## src/rtl/param_control_unit.sv

```systemverilog
// Instruction sequencer: FETCH/DECODE/OPND1/OPND2/MEM/EXEC control for a small accumulator-less CPU.
// Optional single-step gating of instruction fetch is built when CTRL_STEP_EN is defined.
module param_control_unit #(
    parameter int DATA_W = 8,
    parameter int REG_AW = 4
) (
    input  logic              clk,
    input  logic              reset,
    input  logic [DATA_W-1:0] mem_rdata,
    input  logic              mem_rdy,
    input  logic [3:0]        ccr,
    input  logic              step_req,
    output logic              mem_req,
    output logic              mem_we,
    output logic              addr_sel,
    output logic              ir_load,
    output logic              pc_inc,
    output logic              pc_load,
    output logic [REG_AW-1:0] rf_raddr_a,
    output logic [REG_AW-1:0] rf_raddr_b,
    output logic [REG_AW-1:0] rf_waddr,
    output logic              rf_we,
    output logic [1:0]        wdata_sel,
    output logic [3:0]        alu_sel,
    output logic              ccr_load,
    output logic [DATA_W-1:0] imm_out,
    output logic [DATA_W-1:0] addr_out,
    output logic              illegal,
    output logic              busy
);
    typedef enum logic [2:0] {
        FETCH = 3'd0, DECODE = 3'd1, OPND1 = 3'd2, OPND2 = 3'd3, MEM = 3'd4, EXEC = 3'd5
    } state_t;

`ifdef CTRL_STEP_EN
    localparam logic STEP_EN = 1'b1;
    logic step_s;
    assign step_s = step_req;
`else
    localparam logic STEP_EN = 1'b0;
    logic step_unused_s;
    logic step_s;
    assign step_unused_s = step_req;
    assign step_s = 1'b0;
`endif

    function automatic logic op_legal(input logic [7:0] op);
        case (op)
            8'h80, 8'h81, 8'h82, 8'h90, 8'h91, 8'h92, 8'h93, 8'h94,
            8'hA0, 8'hA1, 8'h20, 8'h21, 8'h22, 8'h23, 8'h24,
            8'h25, 8'h26, 8'h27, 8'h28: op_legal = 1'b1;
            default:                    op_legal = 1'b0;
        endcase
    endfunction

    function automatic logic [3:0] alu_code(input logic [7:0] op);
        case (op)
            8'h90:   alu_code = 4'd0;
            8'h91:   alu_code = 4'd1;
            8'h92:   alu_code = 4'd4;
            8'h93:   alu_code = 4'd5;
            8'h94:   alu_code = 4'd6;
            8'hA0:   alu_code = 4'd7;
            8'hA1:   alu_code = 4'd8;
            default: alu_code = 4'd0;
        endcase
    endfunction

    // Flags are {N,Z,V,C}; condition index is the branch opcode's low nibble.
    function automatic logic br_taken(input logic [3:0] cond, input logic [3:0] f);
        case (cond)
            4'd0:    br_taken = 1'b1;
            4'd1:    br_taken = ~f[0];
            4'd2:    br_taken = f[0];
            4'd3:    br_taken = ~f[2];
            4'd4:    br_taken = f[2];
            4'd5:    br_taken = ~f[3];
            4'd6:    br_taken = f[3];
            4'd7:    br_taken = ~f[1];
            4'd8:    br_taken = f[1];
            default: br_taken = 1'b0;
        endcase
    endfunction

    state_t              state_q, state_d;
    logic [7:0]          ir_q, ir_d;
    logic [DATA_W-1:0]   imm_q, imm_d, addr_q, addr_d, imm_out_q, imm_out_d;
    logic                go_q, go_d, acc_s;
    logic                mem_req_q, mem_req_d, mem_we_q, mem_we_d, addr_sel_q, addr_sel_d;
    logic                inc_en_q, inc_en_d, fetch_en_q, fetch_en_d, ld_en_q, ld_en_d;
    logic                pc_load_q, pc_load_d, rf_we_q, rf_we_d, ccr_load_q, ccr_load_d;
    logic                illegal_q, illegal_d, busy_q, busy_d;
    logic [REG_AW-1:0]   raddr_a_q, raddr_a_d, raddr_b_q, raddr_b_d, waddr_q, waddr_d;
    logic [1:0]          wdata_sel_q, wdata_sel_d;
    logic [3:0]          alu_sel_q, alu_sel_d;

    // Next state, operand capture, and next-cycle output decode from the next state.
    always_comb begin
        state_d = state_q;
        ir_d    = ir_q;
        imm_d   = imm_q;
        addr_d  = addr_q;
        go_d    = go_q;
        acc_s   = mem_req_q & mem_rdy;
        case (state_q)
            FETCH: begin
                if (!go_q) go_d = step_s | ~STEP_EN;
                else       go_d = go_q;
                if (acc_s) begin
                    state_d = DECODE;
                    ir_d    = mem_rdata[7:0];
                end else begin
                    state_d = FETCH;
                end
            end
            DECODE: begin
                if (op_legal(ir_q)) begin
                    state_d = OPND1;
                end else begin
                    state_d = FETCH;
                    go_d    = ~STEP_EN;
                end
            end
            OPND1: begin
                if (acc_s) begin
                    imm_d   = mem_rdata;
                    state_d = (ir_q[7:4] == 4'h8 || ir_q[7:4] == 4'h9) ? OPND2 : EXEC;
                end else begin
                    state_d = OPND1;
                end
            end
            OPND2: begin
                if (acc_s) begin
                    addr_d  = mem_rdata;
                    state_d = (ir_q == 8'h81 || ir_q == 8'h82) ? MEM : EXEC;
                end else begin
                    state_d = OPND2;
                end
            end
            MEM: begin
                if (acc_s) state_d = EXEC;
                else       state_d = MEM;
            end
            EXEC: begin
                state_d = FETCH;
                go_d    = ~STEP_EN;
            end
            default: state_d = FETCH;
        endcase

        mem_req_d   = 1'b0;
        mem_we_d    = 1'b0;
        addr_sel_d  = 1'b0;
        inc_en_d    = 1'b0;
        fetch_en_d  = 1'b0;
        ld_en_d     = 1'b0;
        pc_load_d   = 1'b0;
        rf_we_d     = 1'b0;
        ccr_load_d  = 1'b0;
        illegal_d   = 1'b0;
        busy_d      = 1'b1;
        raddr_a_d   = {REG_AW{1'b0}};
        raddr_b_d   = {REG_AW{1'b0}};
        waddr_d     = {REG_AW{1'b0}};
        wdata_sel_d = 2'd0;
        alu_sel_d   = 4'd0;
        imm_out_d   = imm_d;
        case (state_d)
            FETCH: begin
                mem_req_d  = go_d;
                inc_en_d   = go_d;
                fetch_en_d = go_d;
                busy_d     = go_d;
            end
            DECODE: illegal_d = ~op_legal(ir_d);
            OPND1, OPND2: begin
                mem_req_d = 1'b1;
                inc_en_d  = 1'b1;
            end
            MEM: begin
                mem_req_d  = 1'b1;
                addr_sel_d = 1'b1;
                if (ir_d == 8'h82) begin
                    mem_we_d  = 1'b1;
                    raddr_a_d = imm_d[REG_AW-1:0];
                end else begin
                    ld_en_d     = 1'b1;
                    wdata_sel_d = 2'd2;
                    waddr_d     = imm_d[REG_AW-1:0];
                end
            end
            EXEC: begin
                case (ir_d[7:4])
                    4'h8: begin
                        // LDI: the immediate arrives as operand 2 and is shown on imm_out.
                        if (ir_d == 8'h80) begin
                            rf_we_d     = 1'b1;
                            waddr_d     = imm_d[REG_AW-1:0];
                            wdata_sel_d = 2'd1;
                            imm_out_d   = addr_d;
                        end else begin
                            rf_we_d = 1'b0;
                        end
                    end
                    4'h9, 4'hA: begin
                        rf_we_d    = 1'b1;
                        ccr_load_d = 1'b1;
                        raddr_a_d  = imm_d[REG_AW-1:0];
                        raddr_b_d  = addr_d[REG_AW-1:0];
                        waddr_d    = imm_d[REG_AW-1:0];
                        alu_sel_d  = alu_code(ir_d);
                    end
                    4'h2:    pc_load_d = br_taken(ir_d[3:0], ccr);
                    default: pc_load_d = 1'b0;
                endcase
            end
            default: busy_d = 1'b1;
        endcase
    end

    // State, operand and registered-output flops; reset abandons any instruction in flight.
    always_ff @(posedge clk or negedge reset) begin
        if (!reset) begin
            state_q     <= FETCH;
            ir_q        <= 8'h00;
            imm_q       <= {DATA_W{1'b0}};
            addr_q      <= {DATA_W{1'b0}};
            imm_out_q   <= {DATA_W{1'b0}};
            go_q        <= 1'b0;
            mem_req_q   <= 1'b0;
            mem_we_q    <= 1'b0;
            addr_sel_q  <= 1'b0;
            inc_en_q    <= 1'b0;
            fetch_en_q  <= 1'b0;
            ld_en_q     <= 1'b0;
            pc_load_q   <= 1'b0;
            rf_we_q     <= 1'b0;
            ccr_load_q  <= 1'b0;
            illegal_q   <= 1'b0;
            busy_q      <= 1'b0;
            raddr_a_q   <= {REG_AW{1'b0}};
            raddr_b_q   <= {REG_AW{1'b0}};
            waddr_q     <= {REG_AW{1'b0}};
            wdata_sel_q <= 2'd0;
            alu_sel_q   <= 4'd0;
        end else begin
            state_q     <= state_d;
            ir_q        <= ir_d;
            imm_q       <= imm_d;
            addr_q      <= addr_d;
            imm_out_q   <= imm_out_d;
            go_q        <= go_d;
            mem_req_q   <= mem_req_d;
            mem_we_q    <= mem_we_d;
            addr_sel_q  <= addr_sel_d;
            inc_en_q    <= inc_en_d;
            fetch_en_q  <= fetch_en_d;
            ld_en_q     <= ld_en_d;
            pc_load_q   <= pc_load_d;
            rf_we_q     <= rf_we_d;
            ccr_load_q  <= ccr_load_d;
            illegal_q   <= illegal_d;
            busy_q      <= busy_d;
            raddr_a_q   <= raddr_a_d;
            raddr_b_q   <= raddr_b_d;
            waddr_q     <= waddr_d;
            wdata_sel_q <= wdata_sel_d;
            alu_sel_q   <= alu_sel_d;
        end
    end

    // Completion strobes must land in the memory-ready cycle itself.
    assign pc_inc      = inc_en_q & mem_rdy;
    assign ir_load     = fetch_en_q & mem_rdy;
    assign rf_we       = rf_we_q | (ld_en_q & mem_rdy);
    assign mem_req     = mem_req_q;
    assign mem_we      = mem_we_q;
    assign addr_sel    = addr_sel_q;
    assign pc_load     = pc_load_q;
    assign ccr_load    = ccr_load_q;
    assign illegal     = illegal_q;
    assign busy        = busy_q;
    assign rf_raddr_a  = raddr_a_q;
    assign rf_raddr_b  = raddr_b_q;
    assign rf_waddr    = waddr_q;
    assign wdata_sel   = wdata_sel_q;
    assign alu_sel     = alu_sel_q;
    assign imm_out     = imm_out_q;
    assign addr_out    = addr_q;

endmodule

```

## config.mk

```make
export PLATFORM = ihp-sg13g2
export DESIGN_NAME = param_control_unit
export DESIGN_NICKNAME = d
export VERILOG_FILES = /design/src/rtl/param_control_unit.sv
export SDC_FILE = /design/constraint.sdc
export NUM_CORES = 1
export LEC_CHECK = 0
export ABC_AREA = 1
export BUFFER_PORTS_ARGS = -buffer_cell sg13g2_buf_4
export CORE_ASPECT_RATIO = 0.5
export CORE_MARGIN = 18
export CORE_UTILIZATION = 50
export CTS_BUF_LIST = sg13g2_buf_16
export CTS_CLUSTER_SIZE = 7
export DETAILED_ROUTE_END_ITERATION = 8
export HOLD_SLACK_MARGIN = 0.1
export PLACE_DENSITY = 0.81
export SLEW_MARGIN = 40
export SYNTH_ARGS = -nofsm -noshare
export SYNTH_HDL_FRONTEND = slang
export SYNTH_SLANG_ARGS = --single-unit
```

## constraint.sdc

```tcl
create_clock -name clk -period 1.4 [get_ports clk]
set_input_delay 0.07 -clock clk [delete_from_list [all_inputs] [get_ports clk]]
set_output_delay 0.07 -clock clk [all_outputs]
set_load 0.01 [all_outputs]
```

### Word-level counts from Yosys, hierarchy flattened

Cells that the tools add are included.

* bits in registers: 65
* output and inout bits: 44
* logic and storage cells: 162
* bits of input ports: 16

* bitwise logic cells: 10
* muxes and demuxes: 57
* reductions and logical operators: 11
* equal/unequal tests: 62

Operators by type and width (count)
* == test 8 bit, second input constant: 20
* == test 8 x 6 -> 1 bit, second input constant: 18
* two-way mux 8 bit: 9
* OR reduction 19 bit: 2
* two-way mux 4 bit: 8
* == test 4 bit, second input constant: 6
* two-way mux 1 bit: 24
* one-hot mux 4 bit (2 select lines): 3
* one-hot mux 4 bit (6 select lines): 1
* == test 4 x 3 -> 1 bit, second input constant: 4
* one-hot mux 3 bit (5 select lines): 1
* == test 3 x 2 -> 1 bit, second input constant: 4
* == test 3 bit, second input constant: 4
* == test 4 x 2 -> 1 bit, second input constant: 3
* two-way mux 3 bit: 3
* one-hot mux 1 bit (9 select lines): 1
* one-hot mux 1 bit (2 select lines): 4
* == test 3 x 1 -> 1 bit, second input constant: 2
* zero test 3 bit: 2
* OR reduction 2 bit: 3
* inverter 1 bit: 5
* AND 1 bit: 4
* == test 4 x 1 -> 1 bit, second input constant: 1
* zero test 4 bit: 1
* other kinds (5): 7

### Depth between registers and ports, before layout

Gate-level depths: netlist (run 1).

* depth in word-level cells: 10
* depth in mapped cells: 13
* mapped depth without buffers: 13

### Worst setup path before layout (run 1)

OpenSTA, ideal clock, no wires.

* kind: register to register
* start point: reg mem_req_q (netlist: mem_req)
* end point: reg imm_out_q[3] (netlist: imm_out[3])
* stages on the path, launching flop included: 12
* arrival time: 1.182 ns
* path buffers: 3
* slack: 0.088 ns
* period minus slack after synthesis: 1.312 ns
* setup time: 0.129 ns
* data required time: 1.271 ns
* cell sequence: dfrbpq_1 -> nand2_2 -> buf_4 -> nor2_2 -> nor2_1 -> nor2b_1 -> nand2_1 -> nor2_2 -> nand3_1 -> buf_4 -> buf_8 -> o21ai_1

* cells in the longest elaborated chain, start to end: 7
* elaborated cells between the ends (all ways): 18
* classes of those cells: 3 x eq/ne; 14 x mux; 1 x bitwise

Ends and longest elaborated chain
* start: declaration: RTL line 89 `logic mem_req_q, mem_req_d, mem_we_q, mem_we_d, addr_sel_q, addr_sel_d;`
* start signal: assignment: RTL line 253 `mem_req_q <= mem_req_d;`
* AND 1 bit *: RTL line 104 `acc_s = mem_req_q & mem_rdy;`
* two-way mux 8 bit: RTL line 109 `if (acc_s) begin`
* two-way mux 8 bit: RTL line 105 `case (state_q)`
* == test 8 bit: RTL line 196 `if (ir_d == 8'h80) begin`
* two-way mux 8 bit: RTL line 196
* two-way mux 8 bit: RTL line 193 `case (ir_d[7:4])`
* two-way mux 8 bit *: RTL line 168 `case (state_d)`
* named net imm_out_d[3]: RTL line 87 `logic [DATA_W-1:0] imm_q, imm_d, addr_q, addr_d, imm_out_q, imm_out_d;`
* end signal: assignment: RTL line 228 `imm_out_q <= {DATA_W{1'b0}};`
* end signal: assignment: RTL line 251 `imm_out_q <= imm_out_d;`
* end: declaration: RTL line 87

The timed path passes the listed nets; every way through them passes the cells marked *.

### Worst setup path in the final report (run 1)

* start point: reg state_q[1]
* end point: reg waddr_q[1] (netlist: rf_waddr[1])

* cells in the longest elaborated chain, start to end: 6
* elaborated cells between the ends (all ways): 20
* classes of those cells: 11 x eq/ne; 7 x mux; 2 x reduce/logical

Ends and longest elaborated chain
* start: declaration: RTL line 85 `state_t state_q, state_d;`
* start signal: assignment: RTL line 247 `state_q <= state_d;`
* zero test 3 bit: RTL line 105
* two-way mux 8 bit: RTL line 105
* == test 8 bit or == test 4 bit (tied branches): RTL line 196, 193
* two-way mux 4 bit or OR reduction 2 bit (tied branches): RTL line 196, 193
* one-hot mux 4 bit (2 select lines): RTL line 193
* one-hot mux 4 bit (2 select lines) *: RTL line 168
* named net waddr_d[1]: RTL line 93 `logic [REG_AW-1:0] raddr_a_q, raddr_a_d, raddr_b_q, raddr_b_d, waddr_q, waddr_d;`
* end signal: assignment: RTL line 243 `waddr_q <= {REG_AW{1'b0}};`
* end signal: assignment: RTL line 266 `waddr_q <= waddr_d;`
* end: declaration: RTL line 93

Marks and branches as above.

==> results of run 1 <==
-- cell usage after synthesis (4+ instances only) --
| master | count | share of area |
|---|---|---|
| a21oi_1 | 9 | 0.015 |
| a22oi_1 | 12 | 0.025 |
| dfrbpq_1 | 64 | 0.59 |
| inv_1 | 48 | 0.050 |
| nand2_1 | 64 | 0.088 |
| nand2_2 | 8 | 0.017 |
| nand2b_1 | 4 | 0.0069 |
| nand3_1 | 13 | 0.022 |
| nand4_1 | 4 | 0.0083 |
| nor2_1 | 45 | 0.062 |
| nor2_2 | 4 | 0.0083 |
| nor2b_1 | 14 | 0.024 |
| nor3_1 | 8 | 0.014 |
| o21ai_1 | 14 | 0.024 |
-- kinds of logic after synthesis --
family | synth area share
AND/OR/NAND/NOR | 0.268
flip-flops | 0.595
buffers and inverters | 0.0681
AO/OA/AOI/OAI | 0.0667
XOR/XNOR | 0.00275
-- metrics by stage --
step | util | setup WS (ns) | setup TNS (ns) | hold WS [ns]
after floorplan | - | 0.0883 | 0 | 0.167
after CTS | 0.763 | -0.0241 | -0.135 | 0.161
final | 0.816 | -0.225 | -4.16 | 0.170
after global placement | 0.663 | -0.0191 | -0.149 | 0.280
after detailed placement | 0.663 | -0.0964 | -1.15 | 0.280
after global routing | 0.816 | -0.298 | -6.24 | 0.182
-- report_power, final --
part           switching [mW]  internal, mW  total [mW]
combinational            1.88          1.32        3.20
sequential              0.226          3.19        3.41
clock                   0.680          1.75        2.43
-- final timing paths --
kind	start	to	slack (ns)	depth (start not counted)
worst max-delay path	state_q[1]	rf_waddr[1]	-0.22	13
worst min-delay path	ccr[1]	pc_load	0.17	5
worst max register to register	state_q[1]	rf_waddr[1]	-0.22	13
worst min register to register	imm_q[7]	imm_q[7]	0.36	2
max in group asynchronous	reset	rf_we_q	0.33	4
min in group asynchronous	reset	addr_out[7]	0.47	2
-- flip-flops by register name, summed over array words and instances, names as in the netlist, 3 cells and up --
| register | count |
|---|---|
| imm_q | 8 |
| addr_out | 8 |
| ir_q | 8 |
| alu_sel | 4 |
| rf_waddr | 4 |
| rf_raddr_a | 4 |
| state_q | 3 |
| imm_out | 8 |
| rf_raddr_b | 4 |
-- layer usage --
layer   share of wire  routed length, um  GRT usage
Metal2           0.47               8350      0.250
Metal5         0.0023                 41          0
Metal4           0.16               2750    0.00775
Metal3           0.37               6540      0.134
-- critical path, delay by kind of cell, from the launching register on --
kind	cells	cell delay [ns]
simple gates	11	1.04
buf+inv	2	0.25
flops	1	0.19
-- layout make-up --
class / count / area, um2
Timing Repair Buffer: 158 / 1800
Fill cell: 285 / 1810
Multi-Input combinational cell: 208 / 2040
Sequential cell: 64 / 3140
Inverter: 51 / 305
Clock buffer: 17 / 771
-- repair_timing --
item	4_1_cts	5_1_grt
pin swaps	11	25
setup endpoints to repair	26	39
hold buffers	1	0
endpoints found under the hold margin	5	0
setup buffers	12	29
gates resized for setup	29	70
==> summary.md, run 1 <==
| Metric | Value |
|---|---|
| Final clock skew | `0.00923 ns` |
| Peak VDD IR | `between 0.015 and 0.02 V` |
| Synth unique cells | `26` |
| Seq/Total Area, Yosys | `0.595` |
| Residual DRC count | `0` |
| Design area | `8050 um2` |
| Arrival time at the worst endpoint | `1.70 ns` |
| Worst-Margin Slew | `roughly 0.28 ns` |
| Gr usage total | `0.0940` |
| Antenna diodes | `0` |
| Post-route minimum period | `1.62 ns` |
| DRT antenna net count | `0` |
| Clk sink count | `between 60 and 70` |
| Cell Area, Synth | `5270 um2` |
| Most used cell, CP | `nor2_2` |
| H-tree Lvls | `4` |
| # IOs | `60` |
| Fmax | `between 600 and 700 MHz` |
| Placed cell areas | `6540 um2` |
| Routed wire per std cell | `35.5 um` |
| Tap Cells | `0` |
| Nature of the critical path endpoint | `flop` |
| First-pass GRT wire length | `20,900 um` |
| Max_cap viols | `0` |
| Outcome | `finished, violations left` |
| Commonest non-fill, non-tap cell in the layout | `buf_1` |
| Initial Util | `0.535` |
| Post-Place Cells | `440` |
| Syn Area/Cell | `16.1 um2` |
| Via density | `a little under 7` |
| CP Class | `reg2reg` |
| Via count | `3,457` |
| Max Slew Vio Count | `0` |
| Synthesis-to-layout area growth | `52.7%` |
| Clk Latency, worst-skew pair | `0.21 ns` |
| Vias in the first global route | `~2.9k` |
| CTS root buf | `buf_16` |
| Crit start category | `flop` |
| Die area | `19,700 um2` |
| Inserted Clock Buffers | `17` |
| Number of iterations in the first detailed-routing pass | `4` |
| Tot Pwr | `9.04 mW` |
| Final Wtd Congestion | `~0.5` |
| Failing checks | `max-fanout violations, negative setup slack` |
| Clock-pin slew on the worst setup and hold paths | `approximately 0.02 ns` |
| Worst path cell trace | `nor2_2, nand2_2, nor2_2, buf_1, nor2_1, nor2b_2, nand2_2, nor2_2, nand3_1, buf_8, nand2_2, nor2_2, nor2_2` |
| Setup-failing EPs final | `31` |
| Setup slack after layout | `-0.225 ns` |
| Final critical-path share of the clock period | `1.16` |
| Initial antenna violation count | `0` |
| Critical Path RT | `1.47 ns` |
| TritonCTS clock tree | `done` |
| Most frequent cells in the layout | `buf_1, dfrbpq_1, buf_4` |
| Pwr dens | `between 1000 and 1500 nW/um2` |
| Critical Path Slowest Stage Cell | `dfrbpq_2` |
| Ys Warns | `1` |
| Nets@finish | `516` |
| Die W | `181 um` |
| Die height | `109 um` |
| Worst path max stage delay | `approximately 0.19 ns` |
| Yosys reg bits | `64` |
| Worst Hold Class | `in2reg` |
| Max clock buf depth | `2` |
| # rows | `18` |
| Core area | `9860 um2` |
| Port buffer count | `58` |
| Crit-path max FO | `5` |
| Initial DRC count | `489` |
| WL final | `17,700 um` |
| Syn nets | `roughly 340` |
| Pin count of the biggest net entering global routing | `17` |
| Post-DP HPWL | `between 8000 and 9000 um` |
| Slew margin rel. | `0.887` |
| Fin cells | `498` |
| Synth Flop Type | `dfrbpq_1` |
| Share of layout cells above drive strength 1 | `0.400` |
| Max-fanout violation count | `1` |
| Post-Syn Instances | `~330` |
| Aggregate global routing overflow | `0` |
| Final Hold Fails | `0` |
| Leakage | `211 nW` |
| Unrepaired setup endpoints after global routing | `yes` |
Note: power is estimated with default switching activity, not from simulation.
==> run 2, diff against run 1 <==
--- a/config.mk
+++ b/config.mk
@@ -15,6 +15,7 @@
 export DETAILED_ROUTE_END_ITERATION = 8
 export HOLD_SLACK_MARGIN = 0.1
 export PLACE_DENSITY = 0.81
+export SKIP_CTS_REPAIR_TIMING = 1
 export SLEW_MARGIN = 40
 export SYNTH_ARGS = -nofsm -noshare
 export SYNTH_HDL_FRONTEND = slang
==> summary.md, run 2 (synthesized netlist as in run 1, its figures left out) <==
| Metric | Value |
|---|---|
| Max_cap viols | `0 (unchanged)` |
| Worst-Margin Slew | `0.240 ns (-0.0444 ns)` |
| Crit start category | `flop` |
| # rows | `18 (unchanged)` |
| Worst path bufs/invs | `4 (+2)` |
| Final Wtd Congestion | `0.505 (unchanged)` |
| Clock-pin slew on the worst setup and hold paths | `0.02 ns (about the same)` |
| Aggregate global routing overflow | `0 (unchanged)` |
| Commonest non-fill, non-tap cell in the layout | `buf_1` |
| Vias in the first global route | `2,760 (-6.2%)` |
| Arrival time at the worst endpoint | `1.62 ns (-0.08 ns)` |
| Routed wire per std cell | `30.5 um (-14%)` |
| Port buffer count | `58 (unchanged)` |
| Initial Util | `0.535 (unchanged)` |
| DRT antenna net count | `0 (unchanged)` |
| Crit-path max FO | `8 (+3)` |
| WL final | `15,300 um (-14%)` |
| Core area | `9860 um2 (unchanged)` |
| Setup slack after layout | `-0.143 ns (+0.0818 ns)` |
| Fin cells | `500 (+0.40%)` |
| CP Class | `reg2reg` |
| Failing checks | `max-fanout violations, negative setup slack` |
| Initial antenna violation count | `0 (unchanged)` |
| Final Hold Fails | `0 (unchanged)` |
| # IOs | `60 (unchanged)` |
| Max clock buf depth | `2 (unchanged)` |
| Critical Path RT | `1.48 ns (about the same)` |
| Max-fanout violation count | `1 (unchanged)` |
| Post-Place Cells | `440 (unchanged)` |
| Inserted Clock Buffers | `17 (unchanged)` |
| Pwr dens | `1100 nW/um2 (-2.4%)` |
| Slew margin rel. | `0.904 (+0.0177)` |
| Worst path cell trace | `nor2_2, nand2_2, nor2_2, buf_2, buf_1, nor2_1, nor2b_2, nand2_2, nor2_2, nand3_1, buf_4, buf_8, nor2_2, a21oi_1` |
| Final core utilization | `0.801 (-0.0151)` |
| Nature of the critical path endpoint | `flop` |
| Most frequent cells in the layout | `buf_1, dfrbpq_1, buf_4` |
| Tap Cells | `0 (unchanged)` |
| Final clock skew | `0.00857 ns (-0.000655 ns)` |
| Peak VDD IR | `0.0169 V (-7.0%)` |
| Setup-failing EPs final | `32 (+3.2%)` |
| Clk Latency, worst-skew pair | `0.22 ns (about the same)` |
| Synthesis-to-layout area growth | `49.9%` |
| H-tree Lvls | `4 (unchanged)` |
| Critical Path Slowest Stage Cell | `dfrbpq_2` |
| Via density | `6.42 (-7.5%)` |
| Multi-input logic area | `1990 um2 (-2.5%)` |
| Via count | `3,212 (-7.1%)` |
| Number of iterations in the first detailed-routing pass | `4 (unchanged)` |
| Clk sink count | `64 (unchanged)` |
| Die height | `109 um (unchanged)` |
| Outcome | `finished, violations left` |
| Pin count of the biggest net entering global routing | `17 (unchanged)` |
| Nets@finish | `518 (+0.39%)` |
| Antenna diodes | `0 (unchanged)` |
| FF/Latch Area | `3140 um2 (unchanged)` |
| Most used cell, CP | `nor2_2` |
| Post-DP HPWL | `8380 um (unchanged)` |
| TritonCTS clock tree | `done` |
| Gr usage total | `0.0838 (-0.0102)` |
| Worst Hold Class | `in2reg` |
| Tot Pwr | `8.66 mW (-4.2%)` |
| Post-route minimum period | `1.54 ns (-0.0818 ns)` |
| Initial DRC count | `411 (-16%)` |
| Worst path max stage delay | `0.20 ns (about the same)` |
| Max Slew Vio Count | `0 (unchanged)` |
| Final critical-path share of the clock period | `1.10 (-0.0584)` |
| Die W | `181 um (unchanged)` |
| Hold WS | `0.156 ns (-0.0142 ns)` |
| Leakage | `217 nW (+2.6%)` |
| TNS Setup | `-2.74 ns (+1.43 ns)` |
| Share of layout cells above drive strength 1 | `0.354 (-0.0456)` |
| CTS root buf | `buf_16` |
| Residual DRC count | `0 (unchanged)` |
| # fillers | `293 (+2.8%)` |
| Fmax | `648 MHz (+5.3%)` |
| Unrepaired setup endpoints after global routing | `yes` |
| Die area | `19,700 um2 (unchanged)` |
| First-pass GRT wire length | `18,900 um (-9.7%)` |
| Crit path max-delay family | `simple AND/OR/NAND/NOR gates` |
[run 2: cell types whose count changed in the layout (fill, tap and decap cells not counted), sizes merged]
| cell | change |
|---|---|
| buf | +2 |
[run 2: worst paths after layout]
check | from | to | slack, ns | depth (start not counted)
min in group asynchronous | reset | addr_out[5] | 0.46 | 2
worst min-delay path | ccr[2] | pc_load | 0.16 | 5
max in group asynchronous | reset | mem_req | 0.38 | 4
worst min register to register | imm_q[6] | imm_q[6] | 0.36 | 2
worst max-delay path | state_q[0] | imm_out[6] | -0.14 | 14
worst max register to register | state_q[0] | imm_out[6] | -0.14 | 14
[run 2: worst register-to-register path, stage delays in order (launching register included)]
cell      delay, ns
dfrbpq_2       0.20
nor2_2         0.10
nand2_2        0.08
nor2_2         0.07
buf_2          0.11
buf_1          0.08
nor2_1         0.04
nor2b_2        0.08
nand2_2        0.08
nor2_2         0.10
nand3_1        0.12
buf_4          0.13
buf_8          0.10
nor2_2         0.06
a21oi_1        0.05
[run 2: layout make-up]
class                           instances  area share
Inverter                               51      0.0381
Timing Repair Buffer                  160       0.216
Multi-Input combinational cell        208       0.251
Sequential cell                        64       0.397
Clock buffer                           17      0.0976
[run 2: through the flow]
step | setup WS, ns | area (um2)
finish | -0.143 | 7900
global route | -0.252 | 7900
CTS | -0.150 | 7310
detailed placement | -0.0964 | 6540
global placement | -0.0191 | 6540
floorplan | 0.0883 | 5270
[run 2: power breakdown]
part           switching (mW)  internal [mW]
registers               0.207           3.19
logic                    1.68           1.16
clock network           0.674           1.75
[run 2: per-layer routing]
layer	vias up	GRT usage	routed length (um)
Metal1	1432	-	-
Metal2	1528	0.223	7600
Metal3	246	0.123	5990
Metal4	6	0.000912	1660
Metal5	-	0	24
==> run 3, diff against run 2 <==
--- a/config.mk
+++ b/config.mk
@@ -5,7 +5,6 @@
 export SDC_FILE = /design/constraint.sdc
 export NUM_CORES = 1
 export LEC_CHECK = 0
-export ABC_AREA = 1
 export BUFFER_PORTS_ARGS = -buffer_cell sg13g2_buf_4
 export CORE_ASPECT_RATIO = 0.5
 export CORE_MARGIN = 18
@@ -14,7 +13,7 @@
 export CTS_CLUSTER_SIZE = 7
 export DETAILED_ROUTE_END_ITERATION = 8
 export HOLD_SLACK_MARGIN = 0.1
-export PLACE_DENSITY = 0.81
+export PLACE_DENSITY = 0.8
 export SKIP_CTS_REPAIR_TIMING = 1
 export SLEW_MARGIN = 40
 export SYNTH_ARGS = -nofsm -noshare
==> summary.md, run 3 <==
| Metric | Value |
|---|---|
| Design area | `7560 um2 (-4.4%)` |
| Net Sw Power | `1.80 mW (-30%)` |
| Worst Hold Class | `in2reg` |
| Pwr dens | `1020 nW/um2 (-6.8%)` |
| Post-route minimum period | `1.36 ns (-0.183 ns)` |
| Clk sink count | `64 (unchanged)` |
| Worst path bufs/invs | `3 (-1)` |
| Synth top area share | `0.553 (-0.0421)` |
| Port buffer count | `58 (unchanged)` |
| Fin cells | `398 (-20%)` |
| Critical Path Slowest Stage Cell | `dlygate4sd3_1` |
| Die height | `111 um (+2.5%)` |
| Setup slack after layout | `0.0401 ns (+0.183 ns)` |
| Hold WS | `0.120 ns (-0.0357 ns)` |
| Yosys reg bits | `64 (unchanged)` |
| Post-Syn Instances | `287 (-13%)` |
| Final clock skew | `0.0111 ns (+0.00251 ns)` |
| Switch share | `0.233 (-0.0628)` |
| Antenna diodes | `0 (unchanged)` |
| Nets@finish | `416 (-20%)` |
| Outcome | `finished, violations left` |
| Residual DRC count | `0 (unchanged)` |
| Synthesis-to-layout area growth | `33.2%` |
| Inserted Clock Buffers | `17 (unchanged)` |
| Seq/Total Area, Yosys | `0.553 (-0.0421)` |
| Peak VDD IR | `0.0163 V (-3.4%)` |
| Commonest non-fill, non-tap cell in the layout | `dfrbpq_1` |
| Setup WS pre-CTS | `0.0580 ns (+0.154 ns)` |
| Final Hold Fails | `0 (unchanged)` |
| Pin count of the biggest net entering global routing | `17 (unchanged)` |
| DRT antenna net count | `0 (unchanged)` |
| Max clock buf depth | `2 (unchanged)` |
| Core area | `10,800 um2 (+9.4%)` |
| Final core utilization | `0.700 (-0.101)` |
| Synth Flop Type | `dfrbpq_1` |
| Ranking of synthesized cells by area | `dfrbpq_1, mux2_1, and2_1` |
| Tap Cells | `0 (unchanged)` |
| Most common cell in the netlist | `dfrbpq_1` |
| Max Slew Vio Count | `0 (unchanged)` |
| Initial antenna violation count | `0 (unchanged)` |
| Nature of the critical path endpoint | `flop` |
| Worst path max stage delay | `0.35 ns (+0.15 ns)` |
| Syn Area/Cell | `19.8 um2 (+23%)` |
| Slew margin rel. | `0.888 (-0.0161)` |
| Max_cap viols | `0 (unchanged)` |
| Arrival time at the worst endpoint | `1.45 ns (-0.17 ns)` |
| Routed wire per std cell | `29.7 um (-2.7%)` |
| Final critical-path share of the clock period | `0.971 (-0.131)` |
| Initial DRC count | `247 (-40%)` |
| Die area | `20,800 um2 (+5.6%)` |
| Post-Place Cells | `370 (-16%)` |
| Synth unique cells | `37 (+42%)` |
| Crit start category | `input pin` |
| Clock share of power | `0.308 (+0.028)` |
| First-pass GRT wire length | `18,100 um (-4.3%)` |
| Syn nets | `303 (-12%)` |
| WL final | `11,800 um (-23%)` |
| Max-fanout violation count | `1 (unchanged)` |
| Comb pwr share | `0.254 (-0.075)` |
| TNS Setup | `0 ns (+2.74 ns)` |
| H-tree Lvls | `4 (unchanged)` |
| Final Wtd Congestion | `0.472 (-6.5%)` |
| Worst path cell trace | `dlygate4sd3_1, buf_4, nor2b_1, and4_1, a22oi_1, nor3_2, buf_1, mux2_1` |
| Critical Path RT | `1.49 ns (about the same)` |
| Via density | `6.48 (+0.91%)` |
| Clock-pin slew on the worst setup and hold paths | `0.02 ns (about the same)` |
| Most frequent cells in the layout | `dfrbpq_1, buf_4, buf_1` |
| Cell Area, Synth | `5670 um2 (+7.6%)` |
| Crit-path max FO | `4 (-4)` |
| Internal power | `5.91 mW (-3.0%)` |
| Number of iterations in the first detailed-routing pass | `4 (unchanged)` |
| Post-DP HPWL | `8550 um (+2.1%)` |
| # IOs | `60 (unchanged)` |
| Tot Pwr | `7.71 mW (-11%)` |
| Largest area contributor in the netlist | `dfrbpq_1` |
| Fmax | `735 MHz (+13%)` |
| Commonest cells post-synth | `dfrbpq_1, mux2_1, and2_1, nor3_1, o21ai_1` |
| Ys Warns | `1 (unchanged)` |
| CTS root buf | `buf_16` |
| Die W | `187 um (+3.0%)` |
| Share of layout cells above drive strength 1 | `0.236 (-0.118)` |
| Setup-failing EPs final | `0 (-100%)` |
| Initial Util | `0.526 (-0.00877)` |
| Aggregate global routing overflow | `0 (unchanged)` |
| Worst-Margin Slew | `0.280 ns (+0.0404 ns)` |
| Failing checks | `max-fanout violations` |
| Vias in the first global route | `2,638 (-4.4%)` |
| CP Class | `in2reg` |
| # rows | `19 (+1)` |
| Leakage | `276 nW (+27%)` |
| TritonCTS clock tree | `done` |
| Crit path max-delay family | `buffers and inverters` |
| Via count | `2,580 (-20%)` |
| Gr usage total | `0.0774 (-0.00636)` |
| Clk Latency, worst-skew pair | `0.21 ns (about the same)` |
| Placed cell areas | `6600 um2 (+0.97%)` |
| Sequential share of power | `0.438 (+0.046)` |
-- run 3: changes by cell type after synthesis, sizes merged, moves of 8 or more --
cell	before	now
a22oi	12	4
and2	1	18
buf	5	16
inv	51	10
mux2	0	33
nand2	72	16
nor2	49	12
nor3	10	21
-- run 3: cells by family (layout without fill, tap and decap cells) --
group | Yosys count | in the layout | synth area share
buf+inv | 26 | 137 | 0.0502
flops | 64 | 64 | 0.553
compound gates | 44 | 44 | 0.0780
mux | 35 | 35 | 0.119
xor+xnor | 3 | 3 | 0.00768
simple gates | 115 | 115 | 0.192
-- run 3: worst register-to-register path: stages (launching register included) --
cell      delay (ns)
dfrbpq_1        0.21
nor3_2          0.16
and2_2          0.20
buf_1           0.11
a22oi_1         0.07
nor3_2          0.14
buf_1           0.16
mux2_1          0.18
-- run 3: path summary, 6_finish.rpt --
check | end | depth (start not counted) | start | slack, ns
min reg2reg | go_q | 1 | go_q | 0.31
min | pc_load | 4 | ccr[1] | 0.12
max reg2reg | imm_out[5] | 7 | state_q[2] | 0.04
min in group asynchronous | state_q[2] | 2 | reset | 0.45
max | imm_out[5] | 8 | mem_rdata[7] | 0.04
max in group asynchronous | rf_raddr_a[3] | 4 | reset | 0.42
-- run 3: power groups by stage --
| stage | combinational (mW) | clock, mW | sequential (mW) |
|---|---|---|---|
| 3_5_place_dp | 1.86 | 0 | 3.38 |
| 2_1_floorplan | 1.27 | 0 | 3.37 |
| 4_1_cts | 1.88 | 2.39 | 3.37 |
| 3_3_place_gp | 1.80 | 0 | 3.37 |
| 5_1_grt | 2.14 | 2.48 | 3.42 |
| 6_report | 1.96 | 2.37 | 3.38 |
-- run 3: layout make-up --
type,count,area [um2]
multi-input cells,197,2270
clock buffers,17,771
fillers,450,3240
inverters,10,54.4
repair buffers,110,1320
flip-flops and latches,64,3140
-- run 3: per-layer routing --
metal | global-route usage | wire (um) | vias to the layer above
Metal5 | 0 | 70 | -
Metal4 | 0.00282 | 661 | 8
Metal3 | 0.118 | 4910 | 130
Metal2 | 0.198 | 6180 | 1159
Metal1 | - | - | 1283
